<file path="src/rtl/rc4_pkg.sv">
// rtl/rc4_pkg.sv - shared types and helpers for the RC4 key-search control path
//
// Holds the key width, the S-memory grant encoding and the sequencer state
// encoding, plus small decode helpers used to derive the registered outputs
// from the next state.
package rc4_pkg;

  localparam int KEY_W = 24;

  // S-memory owner as seen by the top-level address/data/wren mux.
  typedef enum logic [1:0] {
    GNT_NONE = 2'd0,
    GNT_INIT = 2'd1,
    GNT_SHUF = 2'd2,
    GNT_DEC  = 2'd3
  } grant_t;

  typedef enum logic [3:0] {
    ST_IDLE        = 4'd0,
    ST_INIT_GO     = 4'd1,
    ST_INIT_WAIT   = 4'd2,
    ST_SHUF_GO     = 4'd3,
    ST_SHUF_WAIT   = 4'd4,
    ST_DEC_GO      = 4'd5,
    ST_DEC_WAIT    = 4'd6,
    ST_CHECK       = 4'd7,
    ST_NEXT_KEY    = 4'd8,
    ST_FOUND       = 4'd9,
    ST_EXHAUSTED   = 4'd10,
    ST_TIMEOUT_ERR = 4'd11
  } state_t;

  // Memory owner for a given state; each engine owns the memory for its
  // GO and WAIT states only.
  function automatic grant_t grant_for(input state_t s);
    case (s)
      ST_INIT_GO, ST_INIT_WAIT: grant_for = GNT_INIT;
      ST_SHUF_GO, ST_SHUF_WAIT: grant_for = GNT_SHUF;
      ST_DEC_GO,  ST_DEC_WAIT:  grant_for = GNT_DEC;
      default:                  grant_for = GNT_NONE;
    endcase
  endfunction

  // Idle and the three terminal states are the only non-busy states.
  function automatic logic is_busy(input state_t s);
    case (s)
      ST_IDLE, ST_FOUND, ST_EXHAUSTED, ST_TIMEOUT_ERR: is_busy = 1'b0;
      default:                                         is_busy = 1'b1;
    endcase
  endfunction

  function automatic logic is_go(input state_t s);
    case (s)
      ST_INIT_GO, ST_SHUF_GO, ST_DEC_GO: is_go = 1'b1;
      default:                           is_go = 1'b0;
    endcase
  endfunction

  function automatic logic is_wait(input state_t s);
    case (s)
      ST_INIT_WAIT, ST_SHUF_WAIT, ST_DEC_WAIT: is_wait = 1'b1;
      default:                                 is_wait = 1'b0;
    endcase
  endfunction

endpackage

</file>
<file path="src/rtl/wait_timer.sv">
// rtl/wait_timer.sv - clearable up-counter with terminal-count flag for the watchdog
//
// Ports:
//   clk      in   system clock
//   rst_n    in   asynchronous active-low reset
//   clr      in   synchronous clear; count is 0 in the cycle after clr
//   en       in   count enable (one increment per enabled cycle)
//   expired  out  high during the LIMIT-th consecutive enabled cycle after clr
module wait_timer #(
  parameter int LIMIT = 1023
) (
  input  logic clk,
  input  logic rst_n,
  input  logic clr,
  input  logic en,
  output logic expired
);

  localparam int CNT_W = (LIMIT > 1) ? $clog2(LIMIT) : 1;
  localparam logic [CNT_W-1:0] TERM = CNT_W'(LIMIT - 1);

  logic [CNT_W-1:0] count;

  // count reads 0 in the first enabled cycle, so the LIMIT-th enabled cycle
  // sees TERM; the owner leaves the waiting state on that same edge.
  assign expired = en && (count == TERM);

  always_ff @(posedge clk or negedge rst_n) begin
    if (!rst_n) begin
      count <= '0;
    end else if (clr) begin
      count <= '0;
    end else if (en && !expired) begin
      count <= count + CNT_W'(1);
    end
  end

endmodule

</file>
<file path="src/rtl/rc4_key_search_ctrl.sv">
// rtl/rc4_key_search_ctrl.sv - RC4 key-search sequencer and S-memory arbiter
//
// Runs init, shuffle and decrypt engines in order for each candidate key,
// grants the single-port S memory to one engine at a time, and either stops
// on a valid decrypt or steps to the next key.
//
// Ports:
//   clk, rst_n                         clock, asynchronous active-low reset
//   start                              level; (re)start search from KEY_START
//   abort                              level; return to idle, key retained
//   key[23:0]                          current candidate key
//   init_start/shuf_start/dec_start    single-cycle engine start pulses
//   init_done/shuf_done/dec_done       engine completion pulses
//   dec_valid                          decrypt verdict, sampled with dec_done
//   grant[1:0]                         S-memory owner (0 none,1 init,2 shuf,3 dec)
//   busy/found/exhausted/timeout_err   status flags
module rc4_key_search_ctrl
  import rc4_pkg::*;
#(
  parameter logic [KEY_W-1:0] KEY_START = 24'h000000,
  parameter logic [KEY_W-1:0] KEY_LAST  = 24'h3FFFFF,
  parameter logic [KEY_W-1:0] KEY_STEP  = 24'h000001,
  parameter int               TIMEOUT   = 1023
) (
  input  logic             clk,
  input  logic             rst_n,
  input  logic             start,
  input  logic             abort,
  output logic [KEY_W-1:0] key,
  output logic             init_start,
  output logic             shuf_start,
  output logic             dec_start,
  input  logic             init_done,
  input  logic             shuf_done,
  input  logic             dec_done,
  input  logic             dec_valid,
  output logic [1:0]       grant,
  output logic             busy,
  output logic             found,
  output logic             exhausted,
  output logic             timeout_err
);

  state_t           state_q;
  state_t           state_d;
  logic [KEY_W-1:0] key_d;
  logic             valid_q;
  logic             valid_d;
  grant_t           grant_q;
  logic             wd_clr;
  logic             wd_en;
  logic             wd_expired;
  logic             last_key;

  // Evaluated one bit wider so key + KEY_STEP cannot wrap; equivalent to
  // key > KEY_LAST - KEY_STEP without underflow when KEY_STEP > KEY_LAST.
  assign last_key = ({1'b0, key} + {1'b0, KEY_STEP}) > {1'b0, KEY_LAST};

  // Every WAIT state is entered from its GO state, so clearing during GO
  // restarts the watchdog on each WAIT entry.
  assign wd_clr = is_go(state_q);
  assign wd_en  = is_wait(state_q);

  wait_timer #(
    .LIMIT (TIMEOUT)
  ) u_wait_timer (
    .clk     (clk),
    .rst_n   (rst_n),
    .clr     (wd_clr),
    .en      (wd_en),
    .expired (wd_expired)
  );

  // Next-state logic. abort overrides everything; done pulses are only
  // honoured in the WAIT state of the engine that currently owns memory.
  always_comb begin
    state_d = state_q;
    key_d   = key;
    valid_d = valid_q;
    if (abort) begin
      state_d = ST_IDLE;
    end else begin
      case (state_q)
        ST_IDLE, ST_FOUND, ST_EXHAUSTED, ST_TIMEOUT_ERR: begin
          if (start) begin
            state_d = ST_INIT_GO;
            key_d   = KEY_START;
          end
        end
        ST_INIT_GO: state_d = ST_INIT_WAIT;
        ST_INIT_WAIT: begin
          if (init_done) begin
            state_d = ST_SHUF_GO;
          end else if (wd_expired) begin
            state_d = ST_TIMEOUT_ERR;
          end
        end
        ST_SHUF_GO: state_d = ST_SHUF_WAIT;
        ST_SHUF_WAIT: begin
          if (shuf_done) begin
            state_d = ST_DEC_GO;
          end else if (wd_expired) begin
            state_d = ST_TIMEOUT_ERR;
          end
        end
        ST_DEC_GO: state_d = ST_DEC_WAIT;
        ST_DEC_WAIT: begin
          if (dec_done) begin
            state_d = ST_CHECK;
            valid_d = dec_valid;
          end else if (wd_expired) begin
            state_d = ST_TIMEOUT_ERR;
          end
        end
        ST_CHECK: begin
          if (valid_q) begin
            state_d = ST_FOUND;
          end else if (last_key) begin
            state_d = ST_EXHAUSTED;
          end else begin
            state_d = ST_NEXT_KEY;
          end
        end
        ST_NEXT_KEY: begin
          key_d   = key + KEY_STEP;
          state_d = ST_INIT_GO;
        end
        default: state_d = ST_IDLE;
      endcase
    end
  end

  // State, key and every control output are registered; outputs are decoded
  // from the next state so they line up with the state they describe.
  always_ff @(posedge clk or negedge rst_n) begin
    if (!rst_n) begin
      state_q     <= ST_IDLE;
      key         <= KEY_START;
      valid_q     <= 1'b0;
      grant_q     <= GNT_NONE;
      init_start  <= 1'b0;
      shuf_start  <= 1'b0;
      dec_start   <= 1'b0;
      busy        <= 1'b0;
      found       <= 1'b0;
      exhausted   <= 1'b0;
      timeout_err <= 1'b0;
    end else begin
      state_q     <= state_d;
      key         <= key_d;
      valid_q     <= valid_d;
      grant_q     <= grant_for(state_d);
      init_start  <= (state_d == ST_INIT_GO);
      shuf_start  <= (state_d == ST_SHUF_GO);
      dec_start   <= (state_d == ST_DEC_GO);
      busy        <= is_busy(state_d);
      // Terminal states hold until start or abort, which makes these sticky.
      found       <= (state_d == ST_FOUND);
      exhausted   <= (state_d == ST_EXHAUSTED);
      timeout_err <= (state_d == ST_TIMEOUT_ERR);
    end
  end

  assign grant = grant_q;

endmodule

</file>
<file path="config.mk">
export PLATFORM = ihp-sg13g2
export DESIGN_NAME = rc4_key_search_ctrl
export DESIGN_NICKNAME = d
export VERILOG_FILES = /design/src/rtl/rc4_pkg.sv /design/src/rtl/wait_timer.sv /design/src/rtl/rc4_key_search_ctrl.sv
export SDC_FILE = /design/constraint.sdc
export NUM_CORES = 1
export LEC_CHECK = 0
export ABC_AREA = 1
export BUFFER_PORTS_ARGS = -buffer_cell sg13g2_buf_4
export CORE_UTILIZATION = 40
export CTS_CLUSTER_DIAMETER = 30
export DETAILED_ROUTE_END_ITERATION = 16
export GPL_TIMING_DRIVEN = 1
export SYNTH_ARGS = -nofsm -noshare
export SYNTH_HDL_FRONTEND = slang
export SYNTH_SLANG_ARGS = --single-unit
</file>
<file path="constraint.sdc">
create_clock -name clk -period 3.9 [get_ports clk]
set_input_delay 0.195 -clock clk [delete_from_list [all_inputs] [get_ports clk]]
set_output_delay 0.195 -clock clk [all_outputs]
set_load 0.005 [all_outputs]
</file>
# ---- Word level (Yosys, flattened, before mapping)
# Index checks and enable logic that the tools add are counted.
dict set report word_totals {
  ff_bits 48
  inputBits 8
  wordCells 72
}
dict set report op_classes {
  addsub 3
  n_lt_le_gt_ge 1
  eq_ne 22
  muxes 17
  n_bitwise 1
  n_reduce_logical 16
}
# operator n
set ops {}
lappend ops {{$pmux 24 s2} 1}
lappend ops {{$pmux 4 s9} 1}
lappend ops {{$eq 4x3->1 const B} 7}
lappend ops {{$eq 4x4->1 const B} 7}
lappend ops {{$add 24x1->25 const B} 1}
lappend ops {{$gt 25x22->1 const B} 1}
lappend ops {{$add 24x1->24 const B} 1}
lappend ops {{$mux 24} 1}
lappend ops {{$mux 4} 6}
lappend ops {{$mux 10} 2}
lappend ops {{$eq 4x2->1 const B} 4}
lappend ops {{$add 10x1->10 const B} 1}
lappend ops {{$eq 10x10->1 const B} 1}
lappend ops {{$eq 4x1->1 const B} 2}
lappend ops {{$logic_not 4->1} 2}
lappend ops {{$reduce_or 4->1} 2}
lappend ops {{$pmux 2 s3} 1}
lappend ops {{$reduce_and 3->1} 2}
lappend ops {{$reduce_or 2->1} 3}
lappend ops {{$reduce_or 3->1} 2}
lappend ops {{$mux 2} 2}
lappend ops {{$reduce_bool 2->1} 2}
lappend ops {{$mux 1} 3}
lappend ops {{$logic_and 1x1->1} 2}
lappend ops {{3 further kinds} 3}

# ---- Depth between registers and ports, before layout
# Gate-level depths: netlist of the first run.
dict set report depth {
  ltp_word 11
  ltp_mapped 16
  ltp_nobuf 15
}

# ---- Hierarchy
# Synthesis of the first run repeated with hierarchy kept, for this count alone.
dict set report hier_totals {
  cells_unflattened 378
  hier_area_um2 5187.3
}
# mod instances cells_per_inst area_per_inst_um2
set modules_own_cells {}
lappend modules_own_cells {rc4_key_search_ctrl 1 291 4071.4}
lappend modules_own_cells {wait_timer 1 87 1115.9}

# ---- Least setup slack after synthesis of the first run
# No wires, ideal clock.
dict set report synth_timing {
  kind {flip-flop to flip-flop}
  start {reg key[0]}
  end {reg key[9]}
  setup_ps 118
  arrival_time_ps 1617
  t_required_ps 3782
  path_slack_ps 2165
  stages_incl_launch_ff 15
  path_buffers 1
  cell_sequence {dfrbpq_1 > nand2_2 > nor3_2 > nand4_1 > nor3_2 > nand4_1 > nor3_2 > nand4_1 > nand3_1 > nand2_2 > nand3_1 > nor2_2 > buf_8 > nand2_2 > nand2_2}
}
dict set report synth_via {
  elab_chain_len 2
}
# item line_no
set synth_lines {}
lappend synth_lines {{start, declared} rc4_key_search_ctrl.sv:29} ;# output logic [KEY_W-1:0] key,
lappend synth_lines {{start signal, assigned} rc4_key_search_ctrl.sv:150} ;# key <= key_d;
lappend synth_lines {{$add 24x1->24} rc4_key_search_ctrl.sv:125} ;# key_d = key + KEY_STEP;
lappend synth_lines {{$pmux 24 s2} rc4_key_search_ctrl.sv:83} ;# case (state_q)
# No other way between the ends.
# A chain may end at the register's enable or synchronous reset.

# ---- Final worst setup path of the first run
dict set report layout_timing {
  start {reg state_q[0]}
  end {reg key[10]}
}
dict set report layout_via {
  elab_chain_len 4
}
# item line_no
set layout_lines {}
lappend layout_lines {{start, declared} rc4_key_search_ctrl.sv:44} ;# state_t state_q;
lappend layout_lines {{start signal, assigned} rc4_key_search_ctrl.sv:149} ;# state_q <= state_d;
lappend layout_lines {{$eq 4x4->1 or $logic_not 4->1 (tied branches)} rc4_key_search_ctrl.sv:83}
lappend layout_lines {{$reduce_or 4->1} rc4_key_search_ctrl.sv:83}
lappend layout_lines {{$ne 2x2->1 (no line) or $reduce_bool 2->1 (tied branches)} -}
lappend layout_lines {{$reduce_and 3->1 (no line)} -}
# Several ways; a longest one is shown, not always the timed one.

==> summary.md, run 1 <==
| Metric | Value |
|---|---|
| HPWL Detailed | 6.83 mm |
| DIE WIDTH | 147 µm |
| GR Util All Layers | 5.91% |
| Rows | 29 |
| First-pass GRT wire length | 14.7 mm |
| CTS tree | built |
| Data arrival time of the critical path | 2640 ps |
| Final setup violating endpoints | 0 |
| Number of global-route vias before repair | 2,459 |
| Fillers | 770 |
| N_taps | 0 |
| Overflow after GRT | 0 |
| Warnings, synthesis | 1 |
| Crit path buffers/inverters | 7 |
| Yosys cell types | 26 |
| Metal4 wire len | 184 µm |
| Area of the multi-input gates | 2260 µm² |
| Htree depth | 3 |
| Status | finished clean |
| DP Area | 5580 µm² |
| Post_cts resized | 0 |
| Worst-path cell chain | nor2_1, inv_1, nor3_2, nor2_1, nor2_1, inv_1, o21ai_1, nand4_1, nand2_1, inv_1, nor2_1, inv_1, nor2_2, buf_1, buf_1, buf_1, nand2_2, nand2_2 |
| Leakage power figure | 0.427 µW |
| IO Pins | 41 |
| Post CTS Setup Buffer Count | 0 |
| DRC viols | 0 |
| Skew final | 6.48 ps |
| Post-Synthesis Net Count | 364 |
| Layout area overhead | 14.0% |
| Crit-path max FO | 8 |
| Drt first pass iters | 4 |
| Count leader, synth | nand2_1 |
| Largest net degree at the start of global routing | 9 |
| Post-DR wirelength/cell | 20.8 µm |
| Initial antenna violation count | 0 |
| Cell Pwr Density | 195 nW/µm² |
| Tcrit/Tclk final | 64.8% |
| Leading area contributor after synthesis | dfrbpq_1 |
| Slew Viols, Final | 0 |
| Register bit total from synthesis | 48 |
| Register area | 2350 µm² |
| Worst-Margin Slew | 370 ps |
| Top sig layer | Metal4 |
| Critical path origin | state_q[0] |
| DIE AREA | 21,600 µm² |
| Top FF cell, synth | dfrbpq_1 |
| Post-Syn Instances | 356 |
| Max Cap Viol | 0 |
| Synth area leaders | dfrbpq_1, nand2_1, nand2_2 |
| Rel. slew slack | 85.3% |
| Critical Path End Type | flip-flop |
| Final TNS setup | 0 ps |
| Origin of the critical flop-to-flop path | state_q[0] |
| Iteration-0 DRC Markers | 193 |
| Final Net Count | 424 |
| Final hold violation count | 0 |
| Fmax | 396 MHz |
| Unrepaired setup endpoints after global routing | false |
| Delay of the slowest cell on the worst path | 270 ps |
| CTS buffer count | 9 |
| Share of layout cells above drive strength 1 | 23.7% |
| Commonest cells in the netlist | nand2_1, inv_1, dfrbpq_1 |
| Syn Area/Cell | 14.1 µm² |
| Via density | 5.83 |
| Worst Hold Class | primary input to flip-flop |
| Delay-heaviest family, CP | simple AND/OR/NAND/NOR gates |
| Maximum vdd drop | 0.00410 V |
| Area share of the largest cell type after synthesis | 46.9% |
| Worst skew pair latency | 240 ps |
| Clock slew at the register clock pins of the worst setup and hold paths | 50 ps |
| Die Span Y | 147 µm |
| Register area share after synthesis | 46.9% |
| Clock Sink Count | 48 |
| ANT nets after route | 0 |
| Root buf cell | buf_4 |
| Wire length on Metal3 | 3.74 mm |
| Minimum clock period | 2530 ps |
| Total number of vias | 2,412 |
| N_diodes | 0 |
| Mapped cell area | 5010 µm² |
| Hold wc startpoint | dec_valid |
| Worst EP required | 4020 ps |
| Critical path class | flip-flop to flip-flop |
| Critical Path Source Type | flip-flop |
| Metal2 Wirelength | 4.67 mm |
| Maximum clock insertion buffer count | 2 |
| Slowest-stage cell, CP | buf_1 |
| Hold-fix buffers, CTS | 0 |
| Layout Cell Area excl Fill | 5720 µm² |
| Max-fanout violation count | 0 |
| Drt total wl | 8.60 mm |
| Gpl congestion | 0.481 |
| Core Box Area | 12,200 µm² |
| Initial Util | 41.1% |
| Port Buf Inserts | 40 |
| Core Util, Final | 46.8% |
-- worst reg2reg max path, stage by stage, from the launching register on --
cell      delay [ps]
dfrbpq_1         220
nor2_1            70
inv_1             80
nor3_2           150
nor2_1           100
nor2_1           150
inv_1             80
o21ai_1          100
nand4_1          160
nand2_1           80
inv_1             50
nor2_1           120
inv_1             80
nor2_2           120
buf_1            210
buf_1            240
buf_1            270
nand2_2           90
nand2_2           40
-- routing by layer --
metal   vias to the layer above  GRT usage (%)
Metal1                     1291              -
Metal2                     1080           15.5
Metal3                       41           8.87
Metal4                        0          0.107
Metal5                        -              0
-- cells by family after synthesis --
| family | after synthesis | share of synthesized area [%] |
|---|---|---|
| AOI/OAI and AO/OA | 31 | 6.15 |
| buffers and inverters | 58 | 8.11 |
| and+or+nand+nor | 217 | 38.2 |
| muxes | 1 | 0.362 |
| DFF | 48 | 46.9 |
| xor gates and xnor gates | 1 | 0.290 |
-- sequential cells by signal, indices dropped and copies added (netlist names) --
| register | cells |
|---|---|
| init_start | 1 |
| grant | 2 |
| state_q | 4 |
| busy | 1 |
| shuf_start | 1 |
| key | 24 |
| dec_start | 1 |
| exhausted | 1 |
| valid_q | 1 |
| timeout_err | 1 |
| u_wait_timer.count | 10 |
| found | 1 |
-- final timing paths --
check / to / slack, ps / cells after the start
max: key[10] / 1370 / 18
min: valid_q / 150 / 2
max reg2reg: key[10] / 1370 / 18
min reg2reg: u_wait_timer.count[3] / 300 / 2
max in group asynchronous: dec_start / 3000 / 4
min in group asynchronous: key[16] / 160 / 1
-- cells in the final DEF, fill, tap and decap left out, types with 6 or more instances in the layout --
cell type,instances
nand3_1,9
buf_4,49
dfrbpq_1,48
nand4_1,8
nand2_2,41
a21oi_1,15
inv_1,49
o21ai_1,11
nor3_1,25
nand2_1,66
nor2_1,44
nor2b_1,6
buf_1,16
-- power breakdown --
part	total [µW]	internal [µW]	switching (µW)
registers	743	726	16.4
logic	181	60.6	121
clock network	191	84.9	106
total	1120	872	243
-- stage by stage --
step	total power, µW	setup WS [ps]	std cells	hold slack, ps
global placement	934	1500	405	284
CTS	1130	1350	414	145
finish	1120	1370	414	153
global route	1170	1070	414	125
detailed placement	934	1370	405	292
floorplan	887	2160	356	272
-- layout make-up --
cell class              count  area share [%]
flip-flops and latches     48            41.1
clock buffers               9            2.29
inverters                  51            4.92
multi-input cells         250            39.5
repair buffers             56            12.2
(Power assumes the default switching activity.)
==> run 2: changes to the inputs <==
==> constraint.sdc (replaced) <==
create_clock -name clk -period 2.6 [get_ports clk]
set_input_delay 0.13 -clock clk [delete_from_list [all_inputs] [get_ports clk]]
set_output_delay 0.13 -clock clk [all_outputs]
set_load 0.005 [all_outputs]
==> summary.md, run 2 (synthesized netlist as in run 1, its figures left out) <==
| Metric | Value |
|---|---|
| Status | finished clean |
| Drt first pass iters | 4 (unchanged) |
| Tcrit/Tclk final | 81.8% (+17 points) |
| Post-DR wirelength/cell | 20.9 µm (+0.45%) |
| Worst-case reg-to-reg path depth | 14 (-4) |
| Rows | 29 (unchanged) |
| Fmax | 470 MHz (+19%) |
| Total number of vias | 2,337 (-3.1%) |
| Minimum clock period | 2130 ps (-402 ps) |
| Final hold violation count | 0 (unchanged) |
| Grt peak-use layer | Metal2 |
| Final Net Count | 423 (-0.24%) |
| Data arrival time of the critical path | 2240 ps (-400 ps) |
| Worst-Margin Slew | 364 ps (-5.56 ps) |
| Leading registers by flop count | key x24, u_wait_timer.count x10, state_q x4 |
| Overflow after GRT | 0 (unchanged) |
| Largest net degree at the start of global routing | 9 (unchanged) |
| Layout area overhead | 13.9% |
| Skew final | 8.18 ps (+1.70 ps) |
| Final TNS setup | 0 ps (unchanged) |
| Initial antenna violation count | 0 (unchanged) |
| N_diodes | 0 (unchanged) |
| Worst-path cell chain | nand2_2, nor3_2, nand4_1, nor3_2, nand4_1, nor3_2, nand4_1, nand3_1, nand2_2, nand3_1, nor2_2, buf_1, nand2_2, nand2_2 |
| ANT nets after route | 0 (unchanged) |
| N_taps | 0 (unchanged) |
| Worst EP required | 2710 ps (-1310 ps) |
| Initial Util | 41.1% (unchanged) |
| Worst skew pair latency | 230 ps (about the same) |
| DIE WIDTH | 147 µm (unchanged) |
| HPWL Detailed | 6.84 mm (+0.17%) |
| Critical path class | flip-flop to flip-flop |
| Metal4 GRT Util | 0.0858% (-0.021 points) |
| Share of layout cells above drive strength 1 | 23.7% (+0.057 points) |
| Critical Path Source Type | flip-flop |
| Hold-fix buffers, CTS | 0 (unchanged) |
| R2R Setup Slk | 470 ps (-900 ps) |
| Pre-CTS setup slack | 468 ps (-905 ps) |
| Leakage power figure | 0.432 µW (+1.2%) |
| DRC viols | 0 (unchanged) |
| Port Buf Inserts | 40 (unchanged) |
| Root buf cell | buf_4 |
| Number of global-route vias before repair | 2,426 (-1.3%) |
| Max-fanout violation count | 0 (unchanged) |
| Layout Cell Area excl Fill | 5710 µm² (-0.13%) |
| Final setup violating endpoints | 0 (unchanged) |
| Worst Hold Class | primary input to async pin |
| Slowest-stage cell, CP | dfrbpq_1 |
| Via density | 5.66 (-2.9%) |
| Largest register FFs | 24 (unchanged) |
| Die Span Y | 147 µm (unchanged) |
| Post_cts resized | 0 (unchanged) |
| Clock Sink Count | 48 (unchanged) |
| Placed insts | 404 (-0.25%) |
| Max Cap Viol | 0 (unchanged) |
| Fin worst setup slack | 473 ps (-898 ps) |
| Crit-path max FO | 8 (unchanged) |
| GRT Metal3 Usage | 9.00% (+0.13 points) |
| CTS buffer count | 9 (unchanged) |
| Maximum clock insertion buffer count | 2 (unchanged) |
| Drt total wl | 8.62 mm (+0.21%) |
| Cell Pwr Density | 293 nW/µm² (+50%) |
| Critical Path End Type | flip-flop |
| DIE AREA | 21,600 µm² (unchanged) |
| Reg-to-reg endpoint | key[8] |
| Unrepaired setup endpoints after global routing | false |
| Core Box Area | 12,200 µm² (unchanged) |
| IO Pins | 41 (unchanged) |
| Gpl congestion | 0.477 (-0.71%) |
| Delay-heaviest family, CP | simple AND/OR/NAND/NOR gates |
| DP Area | 5580 µm² (-0.13%) |
| Top register by number of flip-flops | key |
| Maximum vdd drop | 0.00520 V (+27%) |
| Crit path buffers/inverters | 1 (-6) |
| Global Route Metal2 Usage | 15.4% (-0.086 points) |
| Origin of the critical flop-to-flop path | key[0] |
| Iteration-0 DRC Markers | 169 (-12%) |
| Commonest non-fill, non-tap cell in the layout | nand2_1 |
| First-pass GRT wire length | 14.7 mm (-0.14%) |
| CTS tree | built |
| Delay of the slowest cell on the worst path | 240 ps (-30 ps) |
| Fillers | 748 (-2.9%) |
| GR Util All Layers | 5.93% (+0.014 points) |
| Htree depth | 3 (unchanged) |
| Post CTS Setup Buffer Count | 0 (unchanged) |
| Most frequent cells in the layout | nand2_1, inv_1, buf_4 |
| Clock slew at the register clock pins of the worst setup and hold paths | 50 ps (about the same) |
| Slew Viols, Final | 0 (unchanged) |
| Most used cell, CP | nand2_2 |
| Fin cells | 413 (-0.24%) |
| Rel. slew slack | 85.5% (+0.22 points) |
run 2: cell count changes in the layout (fill, tap and decap cells not counted), sizes merged:
| cell | before | now |
|---|---|---|
| buf | 65 | 64 |
run 2: power breakdown:
group / switching (µW) / internal, µW
Combinational: 185 / 91.0
Clock: 155 / 127
Sequential: 25.2 / 1090
Total: 366 / 1310
run 2: how the worst max path moves through the flow:
stage | cells after the start | start | slack (ps) | endpoint
after floorplan | 14 | key[0] | 860 | key[9]
after global placement | 14 | key[0] | 600 | key[23]
after detailed placement | 14 | key[0] | 470 | key[7]
after CTS | 14 | key[0] | 460 | key[8]
after global routing | 14 | key[0] | 200 | key[7]
final | 14 | key[0] | 470 | key[8]
run 2: per-stage QoR:
stage / hold WS, ps / utilization [%] / total power (µW)
after CTS: 81.9 / 46.8 / 1690
after global routing: 61.9 / 46.8 / 1770
after detailed placement: 288 / 45.7 / 1400
after global placement: 286 / 45.7 / 1400
after floorplan: 227 / - / 1330
final: 93.2 / 46.8 / 1670
run 2: per-layer routing:
layer   vias to the layer above  wire length [µm]  share of wire (%)
Metal3                       35              3690                 43
Metal1                     1294                 -                  -
Metal5                        -                 0                  0
Metal2                     1008              4720                 55
Metal4                        0               211                2.4
run 2: area by class of cell:
| class | count | area (µm²) | share of cell area, % |
|---|---|---|---|
| sequential | 48 | 2350 | 41.2 |
| inverter | 51 | 281 | 4.93 |
| multi-input combinational | 250 | 2260 | 39.5 |
| clock buffer | 9 | 131 | 2.29 |
| timing repair buffer | 55 | 689 | 12.1 |
